**src/rtl/fetch_stage.sv**
```systemverilog
// Instruction-fetch stage: issues in-order imem reads at pc_in, pairs each response with its PC
// in a circular buffer and presents {pc, instr} to decode; a flush drops buffered and in-flight fetches.
module fetch_stage #(
  parameter int XLEN      = 32,
  parameter int BUF_DEPTH = 4
) (
  input  logic            clk,
  input  logic            rst_n,
  input  logic [XLEN-1:0] pc_in,
  output logic            pc_write_enable,
  input  logic            flush,
  output logic            imem_req_valid,
  input  logic            imem_req_ready,
  output logic [XLEN-1:0] imem_req_addr,
  input  logic            imem_resp_valid,
  input  logic [XLEN-1:0] imem_resp_data,
  output logic            if_valid,
  input  logic            id_ready,
  output logic [XLEN-1:0] if_pc,
  output logic [XLEN-1:0] if_instr
);

  localparam int AW = $clog2(BUF_DEPTH);
  localparam int PW = AW + 1;

  logic [PW-1:0]   alloc_ptr;
  logic [PW-1:0]   fill_ptr;
  logic [PW-1:0]   read_ptr;
  logic [PW-1:0]   drop_cnt;
  logic [PW-1:0]   used;
  logic [PW-1:0]   outstanding;
  logic [XLEN-1:0] pc_buf    [BUF_DEPTH];
  logic [XLEN-1:0] instr_buf [BUF_DEPTH];
  logic            req_fire;
  logic            resp_ok;
  logic            resp_keep;
  logic            consume;

  assign used        = alloc_ptr - read_ptr;
  assign outstanding = alloc_ptr - fill_ptr;

  // Space is judged on registered pointers only, so a consume frees a slot one cycle later.
  assign imem_req_valid  = rst_n & ~flush & (used < PW'(BUF_DEPTH));
  assign imem_req_addr   = pc_in;
  assign req_fire        = imem_req_valid & imem_req_ready;
  assign pc_write_enable = req_fire;

  assign resp_ok   = imem_resp_valid & (outstanding != '0);
  assign resp_keep = resp_ok & ~flush & (drop_cnt == '0);

  assign if_valid = (read_ptr != fill_ptr) & (drop_cnt == '0) & ~flush;
  assign consume  = if_valid & id_ready;
  assign if_pc    = pc_buf[read_ptr[AW-1:0]];
  assign if_instr = instr_buf[read_ptr[AW-1:0]];

  always_ff @(posedge clk or negedge rst_n) begin
    if (!rst_n) begin
      alloc_ptr <= '0;
      fill_ptr  <= '0;
      read_ptr  <= '0;
      drop_cnt  <= '0;
    end else begin
      if (req_fire) begin
        alloc_ptr <= alloc_ptr + PW'(1);
      end
      if (resp_ok) begin
        fill_ptr <= fill_ptr + PW'(1);
      end
      // Flush skips everything already returned and schedules the rest of the in-flight reads for dropping.
      if (flush) begin
        read_ptr <= fill_ptr + PW'(resp_ok);
        drop_cnt <= outstanding - PW'(resp_ok);
      end else if (resp_ok && (drop_cnt != '0)) begin
        read_ptr <= read_ptr + PW'(1);
        drop_cnt <= drop_cnt - PW'(1);
      end else if (consume) begin
        read_ptr <= read_ptr + PW'(1);
      end
    end
  end

  always_ff @(posedge clk) begin
    if (req_fire) begin
      pc_buf[alloc_ptr[AW-1:0]] <= pc_in;
    end
    if (resp_keep) begin
      instr_buf[fill_ptr[AW-1:0]] <= imem_resp_data;
    end
  end

endmodule

```
**config.mk**
```make
export PLATFORM = asap7
export DESIGN_NAME = fetch_stage
export DESIGN_NICKNAME = d
export VERILOG_FILES = /design/src/rtl/fetch_stage.sv
export SDC_FILE = /design/constraint.sdc
export NUM_CORES = 1
export LEC_CHECK = 0
export ABC_AREA = 1
export BUFFER_PORTS_ARGS = -buffer_cell BUFx2_ASAP7_75t_R
export CORE_MARGIN = 1
export CORE_UTILIZATION = 64
export CORNER = WC
export CTS_CLUSTER_DIAMETER = 8
export DETAILED_ROUTE_END_ITERATION = 12
export GPL_TIMING_DRIVEN = 0
export HOLD_SLACK_MARGIN = 6.0
export PLACE_DENSITY_LB_ADDON = 0.2
export SLEW_MARGIN = 20
export SYNTH_ARGS = -nofsm -noshare
export SYNTH_HDL_FRONTEND = slang
export SYNTH_SLANG_ARGS = --single-unit
export TNS_END_PERCENT = 10
```
**constraint.sdc**
```tcl
# times in ps, capacitances in fF
create_clock -name clk -period 1560 [get_ports clk]
set_clock_uncertainty 10 [all_clocks]
set_input_delay 156 -clock clk [delete_from_list [all_inputs] [get_ports clk]]
set_output_delay 156 -clock clk [all_outputs]
set_load 2 [all_outputs]
```
After elaboration in Yosys (flattened, before gate mapping)
Memories as Yosys holds them, arrays and structs flattened.
Index checks and enable logic that the tools add are counted.
{ "totals": {"regBits": 12, "latch_bits": 0, "ramBits": 256, "romBits": 0, "input_bits": 70, "n_memories": 2} }
{ "op_classes": {"addsub": 8, "multipliers": 0, "div": 0, "n_lt_le_gt_ge": 1, "eq_ne": 1, "shift": 0, "n_mux": 9, "bitwise_logic": 10, "reduce_logical": 6} }
{ "mem_list": {"columns": ["name", "depth", "word_bits", "rd", "rd_clocked_by_memory_dff", "write_ports", "line_no", "rtl"], "rows": [
  ["instr_buf", 4, 32, 1, 0, 1, "33", "logic [XLEN-1:0] instr_buf [BUF_DEPTH];"],
  ["pc_buf", 4, 32, 1, 0, 1, "32", "logic [XLEN-1:0] pc_buf [BUF_DEPTH];"]
]} }
{ "ops": {"columns": ["cell", "n"], "rows": [
  ["3-bit two-way mux", 5],
  ["3-bit by 1-bit adder with 3-bit output, second input constant", 3],
  ["1-bit bitwise AND", 9],
  ["3-bit nonzero test", 3],
  ["3-bit subtractor", 2],
  ["1-bit two-way mux", 4],
  ["3-bit by 1-bit adder with 3-bit output", 1],
  ["3-bit logical NOT", 1],
  ["3-bit < comparator, second input constant", 1],
  ["3-bit inequality test", 1],
  ["3-bit by 1-bit subtractor with 3-bit output", 1],
  ["3-bit by 1-bit subtractor with 3-bit output, second input constant", 1],
  ["2-bit nonzero test", 1],
  ["1-bit logical AND", 1],
  ["1-bit NOT", 1]
]} }

Longest topological paths before layout
Gate-level depths: netlist of the first run.
{ "logic_depth": {"ltp_word": 7, "mapped_depth": 13, "mapped_depth_nobuf": 11} }

Worst setup path before layout of the first run
OpenSTA, ideal clock, no wires.
{ "synth_path": {"path_type": "input port to output port", "start": "input port flush", "end": "output port pc_write_enable", "t_arrival_ps": 457.2, "required_time_ps": 1394.0, "slack_ps": 936.8, "stages": 7, "cell_sequence": "BUFx3 INVx1 NAND2x1 AOI21x1 NAND3x1 BUFx2 INVx1"} }
{ "synth_via": {"elab_chain_len": 4} }
{ "synth_lines": {"columns": ["item", "line_no", "rtl"], "rows": [
  ["start: declaration", "11", "input logic flush,"],
  ["1-bit NOT", "43", "assign imem_req_valid = rst_n & ~flush & (used < PW'(BUF_DEPTH));"],
  ["1-bit bitwise AND (2 in series)", "43", null],
  ["1-bit bitwise AND", "45", "assign req_fire = imem_req_valid & imem_req_ready;"],
  ["end: declaration", "10", "output logic pc_write_enable,"]
]} }
No other way between the ends.

Worst setup path in the final report of the first run
{ "layout_path": {"start": "register alloc_ptr[0]", "end": "output port pc_write_enable"} }
{ "layout_via": {"elab_chain_len": 4} }
{ "layout_lines": {"columns": ["item", "line_no", "rtl"], "rows": [
  ["start: declaration", "26", "logic [PW-1:0] alloc_ptr;"],
  ["start signal: assignment", "64", "alloc_ptr <= alloc_ptr + PW'(1);"],
  ["3-bit subtractor", "39", "assign used = alloc_ptr - read_ptr;"],
  ["3-bit < comparator", "43", null],
  ["1-bit bitwise AND", "43", null],
  ["1-bit bitwise AND", "45", null]
]} }
No other way between the ends.

==> results of run 1 <==
==> power by group through the flow <==
| stage | clock network [uW] | registers, uW | logic [uW] |
|---|---|---|---|
| 6_report | 127 | 344 | 427 |
| 4_1_cts | 128 | 344 | 429 |
| 2_1_floorplan | 0 | 346 | 342 |
| 5_1_grt | 133 | 348 | 450 |
| 3_5_place_dp | 0 | 350 | 428 |
| 3_3_place_gp | 0 | 349 | 422 |
==> kinds of logic (layout without fill, tap and decap cells) <==
kind of cell | Yosys count | count (layout) | synth area share (%)
compound gates | 607 | 607 | 37.0
simple gates | 181 | 181 | 8.50
other cells | 1 | 12 | 0.0229
fa+ha+maj | 2 | 2 | 0.175
xor+xnor | 16 | 16 | 1.35
buf+inv | 383 | 605 | 11.6
flops | 268 | 268 | 41.4
==> metrics by stage <==
step / hold WS, ps / setup WS, ps / util (%) / area (um^2) / std cells
3_3_place_gp: 65.3 / 849 / 70.9 / 208 / 1762
5_1_grt: 17.6 / 739 / 73.6 / 216 / 1817
6_report: 23.7 / 766 / 73.6 / 216 / 1817
3_5_place_dp: 66.2 / 844 / 70.9 / 208 / 1762
2_1_floorplan: 64.0 / 937 / - / 192 / 1469
4_1_cts: 23.1 / 764 / 73.6 / 216 / 1817
==> state kept, by name (all words and copies together), names as in the netlist <==
register   cells
instr_buf    128
pc_buf       128
drop_cnt       3
alloc_ptr      3
fill_ptr       3
read_ptr       3
==> final cells by class <==
cell class | instances | share of cell area (%)
inverters | 242 | 4.93
tie cells | 12 | 0.243
multi-input cells | 806 | 41.7
flip-flops and latches | 268 | 36.7
plain buffers | 141 | 5.36
clock buffers | 54 | 3.68
repair buffers | 168 | 5.68
well taps | 126 | 1.70
==> per-layer routing <==
layer,part of all wire [%],global-route usage (%),up-vias
M7,0,0,-
M6,0,0,0
M5,3.4,2.37,0
M4,10,3.04,127
M3,52,27.0,690
M2,34,26.3,7075
M1,-,-,5163
==> final timing paths <==
check / slack [ps] / start / cells after the start / endpoint
max in group asynchronous: 1478 / rst_n / 2 / fill_ptr[0]
setup / recovery: 766 / alloc_ptr[0] / 10 / pc_write_enable
min in group clk: 41 / flush / 3 / read_ptr[1]
hold reg to reg: 66 / instr_buf[0][28] / 1 / instr_buf[0][28]
setup reg to reg: 908 / fill_ptr[0] / 13 / instr_buf[3][3]
hold / removal: 24 / rst_n / 2 / read_ptr[2]
==> cell usage in the layout, fill, tap and decap left out, types with 11 or more instances in the layout <==
cell / count
BUFx2: 272
AO21x1: 37
BUFx4f: 11
BUFx8: 31
NAND2x1: 145
TIEHIx1: 12
OAI21x1: 392
BUFx3: 34
NOR2x1: 18
AOI21x1: 43
AO221x1: 64
DFFASRHQNx1: 12
OA21x2: 66
XOR2x2: 11
INVx1: 240
DFFHQNx1: 256
==> cell usage after synthesis, types with 2 or more instances <==
cell         number
AOI21x1          43
AOI211x1          2
AND3x1            2
INVx1           240
BUFx2            95
XOR2x2           11
OR2x2             6
XNOR2x2           4
AO221x1          64
NOR2x2            4
BUFx6f            9
OAI21x1         392
NOR2x1           18
DFFHQNx1        256
AND2x2            2
NAND2x1         145
BUFx3            34
AO21x1           37
OA21x2           66
AOI22x1           2
BUFx4f            3
DFFASRHQNx1      12
==> flow_summary.json, run 1 <==
{
  "status": "completed",
  "cts_inserted_buffers": 31,
  "setup_viol_count_final": 0,
  "crit_buf_inv": 6,
  "power.switching_uw": 332,
  "leakagePower_uw": 2.40,
  "cts_setup_buffers": 0,
  "gp_congestion": 0.556,
  "drc": 0,
  "period_minus_slack_ps": 794,
  "diodes": 0,
  "grt_overflow": 0,
  "ctsResizeCount": 0,
  "area_delta_synth_final_pct": 12.7,
  "routed_wl_um": 3690,
  "nets": 1741,
  "cp.arrival_ps": 628,
  "hold_class": "input port to async pin",
  "detail-route-antenna-nets": 0,
  "route.m3.wl_um": 1910,
  "ir_worst_vdd_uv": 1700,
  "synth_area_um2": 191,
  "slowest_delay_ps": 89,
  "p_total_uw": 898,
  "fmax_mhz": 1260,
  "crit_fanout": 10,
  "postCtsHoldBufs": 1,
  "grt_first_pass_wirelength_um": 5910,
  "yosysSeqAreaShare_pct": 41.4,
  "endpoint_kind": "primary output",
  "setup.worst_path.class": "register to primary output",
  "yosysWarnings": 1,
  "cp_top_family": "buffers and inverters",
  "dieArea_um2": 372,
  "pwr-share-seq_pct": 38.3,
  "dp_hpwl_um": 2790,
  "start_util_pct": 65.3,
  "m4_length_um": 382,
  "cp-start-kind": "register",
  "insertion_delay_ps": 148,
  "fp.coreArea_um2": 293,
  "wl_m2_um": 1270,
  "routedWlPerCell_um": 2.03,
  "clock-sinks": 268,
  "grt_usage_pct": 12.1,
  "tightestPinTransition_ps": 139,
  "slew-limit-headroom_pct": 56.6,
  "rsz0062_at_grt": "false",
  "slowest_stage": "BUFx2",
  "clk_pin_slew_ps": 25,
  "cts_root_buffer": "BUFx4",
  "clkPwrFrac_pct": 14.2,
  "die_h_um": 19.3,
  "cp.required_ps": 1394,
  "finalHoldViolCount": 0,
  "switching_share_pct": 37.0,
  "grt_start_max_net_pins": 15,
  "yosysUniqueCellTypes": 33,
  "vias": 13100,
  "synth.area.top_cells": "DFFHQNx1 39%, OAI21x1 24%, NAND2x1 6.6%, INVx1 5.5%, AO221x1 4.9%",
  "fillerInstances": 1567,
  "ys_async_sr_fraction_pct": 4.48,
  "seqCellArea_um2": 79.2,
  "avgSynthCellArea_um2": 0.131,
  "drv_slew": 0,
  "multi_input_area_um2": 90.0,
  "rows": 63,
  "drtIter0Drc": 301,
  "cp_cell_sequence": "BUFx3 > INVx3 > NOR2x1 > MAJx2 > INVx1 > NAND2x1 > NAND3x1 > BUFx2 > INVx1 > BUFx2",
  "tritoncts": "built",
  "drt_first_pass_iters": 4,
  "drive_gt1_share_pct": 27.3,
  "grt_pass1_vias": 12300,
  "yosys.area.top_type": "DFFHQNx1",
  "fin_crit_sh_pct": 50.9,
  "cts_max_level": 1,
  "clockBufferDepth": 3,
  "die_w_um": 19.3,
  "p_per_area_nw_per_um2": 4160,
  "p_int_uw": 563,
  "avgViaCountPerCell": 7.18,
  "port_buffers": 167,
  "num_io_pins": 169,
  "pwr-share-comb_pct": 47.5,
  "synthesis.instances": 1458,
  "setup_tns_ps": 0,
  "cap_viol_max_count": 0,
  "synthFlopType": "DFFHQNx1",
  "synth_top_cell_area_share_pct": 39.0,
  "synth_seq_cells": 268
}
Power figures use the tool's default switching activity.
==> inputs of run 2 (changes only) <==
--- a/config.mk
+++ b/config.mk
@@ -8,7 +8,7 @@
 export ABC_AREA = 1
 export BUFFER_PORTS_ARGS = -buffer_cell BUFx2_ASAP7_75t_R
 export CORE_MARGIN = 1
-export CORE_UTILIZATION = 64
+export CORE_UTILIZATION = 59
 export CORNER = WC
 export CTS_CLUSTER_DIAMETER = 8
 export DETAILED_ROUTE_END_ITERATION = 12
==> constraint.sdc (replaced) <==
# times in ps, capacitances in fF
create_clock -name clk -period 820 [get_ports clk]
set_clock_uncertainty 10 [all_clocks]
set_input_delay 82 -clock clk [delete_from_list [all_inputs] [get_ports clk]]
set_output_delay 82 -clock clk [all_outputs]
set_load 2 [all_outputs]
==> run 2 against run 1 <==
Global-route usage is 0.36 points lower. Worst setup slack lost 650 ps. First-iteration DRC count fell by 3.7%. Cell count increased by 6.7%. Clock power rose by 99%. Worst hold slack worse by 8.2 ps. Sequential share of layout area shrank 1.5 points. Wire length is 5.1% higher. Sequential cell count is the same.
==> flow_summary.json, run 2 (synthesis results as in run 1) <==
{
  "period_minus_slack_ps": 709,
  "setup_ws_ps": 111,
  "p_per_area_nw_per_um2": 7680,
  "dp_hpwl_um": 2810,
  "holdWs_ps": 15.5,
  "pre_cts_ws_ps": 190,
  "gp_congestion": 0.560,
  "port_buffers": 167,
  "cp.arrival_ps": 617,
  "setup_tns_ps": 0,
  "status": "completed",
  "grt_start_max_net_pins": 13,
  "nets": 1858,
  "drive_gt1_share_pct": 31.9,
  "grt_pass1_vias": 12900,
  "cts_max_level": 2,
  "stdcell_area_um2": 225,
  "num_io_pins": 169,
  "grt_usage_pct": 11.8,
  "hold_class": "input port to async pin",
  "detail-route-antenna-nets": 0,
  "leakagePower_uw": 2.52,
  "drv_slew": 0,
  "drtIter0Drc": 290,
  "cp-start-kind": "register",
  "finalHoldViolCount": 0,
  "ir_worst_vdd_uv": 2310,
  "diodes": 0,
  "drc": 0,
  "cts_inserted_buffers": 34,
  "insertion_delay_ps": 135,
  "area_delta_synth_final_pct": 17.4,
  "clk_pin_slew_ps": 24,
  "vias": 13500,
  "setup_viol_count_final": 0,
  "ctsResizeCount": 0,
  "setup.worst_path.class": "register to primary output",
  "layout_common_cells": "392 x OAI21x1, 384 x BUFx2, 256 x DFFHQNx1",
  "grt_overflow": 0,
  "placed_cell_area_um2": 208,
  "cap_viol_max_count": 0,
  "avgViaCountPerCell": 6.97,
  "cts_setup_buffers": 0,
  "die_h_um": 20.0,
  "tritoncts": "built",
  "start_util_pct": 59.7,
  "grt_first_pass_wirelength_um": 6250,
  "dieArea_um2": 400,
  "fp.coreArea_um2": 320,
  "clock-sinks": 268,
  "drt_first_pass_iters": 4,
  "fin_crit_sh_pct": 86.4,
  "clockBufferDepth": 3,
  "final_common_cell": "OAI21x1",
  "rows": 66,
  "tightestPinTransition_ps": 141,
  "routedWlPerCell_um": 2.00,
  "die_w_um": 20.0,
  "crit_fanout": 10,
  "routed_wl_um": 3880,
  "cp.required_ps": 728,
  "rsz0062_at_grt": "false",
  "endpoint_kind": "primary output",
  "fmax_mhz": 1410,
  "cts_root_buffer": "BUFx4",
  "slew-limit-headroom_pct": 56.0
}
run 2: cell type report:
class                           instances  area, um^2
Buffer                                141        11.6
Clock buffer                           55        8.28
Clock inverter                          1      0.0729
Fill cell                            1618        95.8
Inverter                              242        10.6
Multi-Input combinational cell        806        90.0
Sequential cell                       268        79.2
Tap cell                              132        3.85
Tie cell                               12       0.525
Timing Repair Buffer                  282        20.6
run 2: worst paths after layout:
path | cells past startpoint | startpoint | slack, ps | end
max | 10 | alloc_ptr[0] | 111 | pc_write_enable
min in group clk | 4 | pc_in[12] | 16 | pc_buf[3][12]
max in group asynchronous | 4 | rst_n | 747 | alloc_ptr[1]
max reg2reg | 13 | fill_ptr[0] | 181 | instr_buf[2][18]
min | 4 | rst_n | 15 | fill_ptr[1]
min reg2reg | 1 | instr_buf[3][23] | 66 | instr_buf[3][23]
run 2: what timing repair did:
item,in CTS,in global routing
hold buffers,111,4
endpoints found under the setup margin,0,0
endpoints found under the hold margin,274,14
run 2: stage by stage:
step	util, %	power (uW)	instances
after detailed placement	64.9	1480	1768
after global placement	64.9	1470	1768
after floorplan	-	1310	1469
after global routing	70.1	1790	1939
final	70.1	1720	1939
after CTS	70.0	1730	1935
run 2: layer usage:
metal  vias up  wire length (um)  global-route usage (%)
M2        7322              1410                    25.7
M1        5397                 -                       -
M7           -                 0                       0
M5           0               124                    2.91
M4         138               324                    2.35
M3         658              2030                    25.9
M6           0                 0                       0
run 2: critical path, stage by stage, from the launching register on:
cell and delay (ps):
DFFASRHQNx1 86, BUFx3 50, INVx3 22, NOR2x1 16
MAJx2 44, INVx1 17, NAND2x1 19, NAND3x1 72
BUFx2 88, INVx1 25, BUFx2 38
run 2: report_power, final:
group | switching, uW | total [uW] | internal [uW]
Sequential | 76.3 | 653 | 576
Combinational | 454 | 818 | 362
Clock | 107 | 253 | 146
==> inputs of run 3 (changes only) <==
--- a/config.mk
+++ b/config.mk
@@ -5,9 +5,7 @@
 export SDC_FILE = /design/constraint.sdc
 export NUM_CORES = 1
 export LEC_CHECK = 0
-export ABC_AREA = 1
 export BUFFER_PORTS_ARGS = -buffer_cell BUFx2_ASAP7_75t_R
-export CORE_MARGIN = 1
 export CORE_UTILIZATION = 59
 export CORNER = WC
 export CTS_CLUSTER_DIAMETER = 8
==> run 3 against run 2 <==
Combinational power grew 20%. Wire length grew 20%. Largest power group unchanged. Power grew 9.0%. Via count grew 17%.
==> flow_summary.json, run 3 <==
{
  "reg2reg_setup_slack_ps": 163,
  "synth_seq_cells": 268,
  "holdPathStages": 4,
  "insertion_delay_ps": 137,
  "switching_share_pct": 36.3,
  "grt_start_max_net_pins": 13,
  "grt_first_pass_wirelength_um": 7260,
  "avgSynthCellArea_um2": 0.124,
  "final_common_cell": "BUFx2",
  "fmax_mhz": 1480,
  "drt_first_pass_iters": 4,
  "drc": 0,
  "synth_top_cell_area_share_pct": 37.8,
  "setup_viol_count_final": 0,
  "ctsResizeCount": 0,
  "timing.rr.end": "instr_buf[1][5]",
  "finalHoldViolCount": 0,
  "slew-limit-headroom_pct": 62.6,
  "cp-startpoint": "read_ptr[0]",
  "fillerInstances": 1795,
  "die_w_um": 20.3,
  "dp_hpwl_um": 3300,
  "r2r-start": "fill_ptr[0]",
  "p_per_area_nw_per_um2": 8260,
  "seqCellArea_um2": 79.2,
  "diodes": 0,
  "synth.area.top_cells": "DFFHQNx1 38%, AO21x1 9.1%, OA21x2 8.5%, OR5x1 7.6%, BUFx2 5.8%",
  "gp_congestion": 0.589,
  "min_to": "instr_buf[1][13]",
  "layout_common_cells": "406 x BUFx2, 256 x DFFHQNx1, 210 x INVx1",
  "hold_class": "input port to register",
  "rows": 67,
  "cp_top_family": "buffers and inverters",
  "area_delta_synth_final_pct": 15.1,
  "stdcell_area_um2": 228,
  "rsz0062_at_grt": "false",
  "cap_viol_max_count": 0,
  "cp_cell_sequence": "BUFx3 > INVx1 > BUFx2 > BUFx2 > OA21x2 > AO21x1 > BUFx2",
  "tightestPinTransition_ps": 120,
  "cts_max_level": 2,
  "fin_crit_sh_pct": 82.6,
  "cp-start-kind": "register",
  "crit_fanout": 10,
  "leakagePower_uw": 2.61,
  "synthTopCellsByCount": "256 x DFFHQNx1, 210 x INVx1, 205 x AO21x1",
  "avgViaCountPerCell": 7.76,
  "dieArea_um2": 412,
  "fp.coreArea_um2": 330,
  "p_int_uw": 1190,
  "grt_usage_pct": 13.4,
  "slowest_stage": "DFFASRHQNx1",
  "routed_wl_um": 4680,
  "yosysSeqAreaShare_pct": 40.1,
  "routedWlPerCell_um": 2.29,
  "ir_worst_vdd_uv": 2390,
  "placed_cell_area_um2": 214,
  "cp.arrival_ps": 585,
  "grt_overflow": 0,
  "die_h_um": 20.3,
  "cts_inserted_buffers": 35,
  "vias": 15800,
  "clock-sinks": 268,
  "ys_async_sr_fraction_pct": 4.48,
  "power.switching_uw": 682,
  "start_util_pct": 59.9,
  "synthesis.instances": 1599,
  "slowest_delay_ps": 86,
  "crit_top_cell": "BUFx2",
  "grt_pass1_vias": 14600,
  "num_io_pins": 169,
  "multi_input_area_um2": 94.2,
  "synth_area_um2": 198,
  "setup_tns_ps": 0,
  "port_buffers": 167,
  "tritoncts": "built",
  "yosysUniqueCellTypes": 39,
  "setup.worst_path.class": "register to primary output",
  "cts_setup_buffers": 0,
  "yosysWarnings": 1,
  "clk_pin_slew_ps": 22,
  "pwr-share-comb_pct": 52.1,
  "detail-route-antenna-nets": 0,
  "cp.required_ps": 728,
  "pwr-share-seq_pct": 34.6,
  "cts_root_buffer": "BUFx4",
  "reg2reg_depth": 11,
  "drive_gt1_share_pct": 40.5,
  "yosys.area.top_type": "DFFHQNx1",
  "min_from": "imem_resp_data[13]",
  "status": "completed",
  "clockBufferDepth": 3,
  "clkPwrFrac_pct": 13.3,
  "nets": 1955,
  "synthFlopType": "DFFHQNx1",
  "drtIter0Drc": 428,
  "synth_most_common_cell": "DFFHQNx1",
  "crit_buf_inv": 5,
  "endpoint_kind": "primary output",
  "drv_slew": 0,
  "period_minus_slack_ps": 677
}
[run 3: routing by layer]
| layer | routed length, um | GRT usage (%) | up-vias |
|---|---|---|---|
| M6 | 1 | 0.0154 | 8 |
| M7 | 12 | 0.357 | - |
| M3 | 2320 | 28.6 | 1204 |
| M1 | - | - | 6057 |
| M5 | 159 | 3.14 | 8 |
| M2 | 1600 | 30.2 | 8368 |
| M4 | 584 | 2.92 | 176 |
[run 3: final cells by class]
| cell class | instances | area share (%) |
|---|---|---|
| multi-input cells | 935 | 41.4 |
| flip-flops and latches | 268 | 34.8 |
| inverters | 211 | 4.06 |
| repair buffers | 237 | 7.59 |
| clock buffers | 58 | 3.63 |
| tie cells | 12 | 0.231 |
| plain buffers | 184 | 6.58 |
| well taps | 134 | 1.72 |
[run 3: kinds of logic (layout without fill, tap and decap cells)]
kind of cell	count (synthesis)	in the layout	share of synthesized area (%)
xor+xnor	19	19	1.57
simple gates	404	404	20.0
buf+inv	395	690	12.3
other cells	1	12	0.0221
flops	268	268	40.1
compound gates	511	511	26.0
fa+ha+maj	1	1	0.103
[run 3: worst reg2reg max path: stages, from the launching register on]
cell	delay, ps
DFFASRHQNx1	90
BUFx4f	46
INVx1	45
NAND2x1	28
FAx1	57
XNOR2x1	59
XNOR2x1	57
OA211x2	75
BUFx12f	35
NAND2x2	31
BUFx2	58
AO21x2	44
[run 3: worst max path at each step]
stage | to | slack (ps) | cells past startpoint
floorplan | instr_buf[1][5] | 219 | 12
global placement | instr_buf[1][6] | 182 | 11
detailed placement | instr_buf[1][5] | 176 | 11
CTS | if_instr[28] | 138 | 7
global route | if_instr[28] | 119 | 7
finish | if_instr[28] | 143 | 7
[run 3: timing repair]
item | in CTS | in global routing
hold buffers | 68 | 2
hold endpoints to repair | 140 | 2
endpoints found under the setup margin | 0 | 0
[run 3: power groups by stage]
stage	Combinational [uW]	Sequential [uW]	Clock, uW
after floorplan	775	653	0
after global placement	955	659	0
after detailed placement	963	661	0
after CTS	973	650	251
after global routing	1020	658	261
final	978	650	251
[run 3: metrics by stage]
stage                     setup WS (ps)  utilization, %  hold WS [ps]  total power, uW  instances
after floorplan                     219               -          43.8             1430       1610
after global placement              182            64.9          86.1             1610       1911
after detailed placement            176            64.9          86.1             1620       1911
after CTS                           138            68.9          6.55             1870       2037
after global routing                119            68.9          8.29             1940       2039
final                               143            68.9          16.8             1880       2039
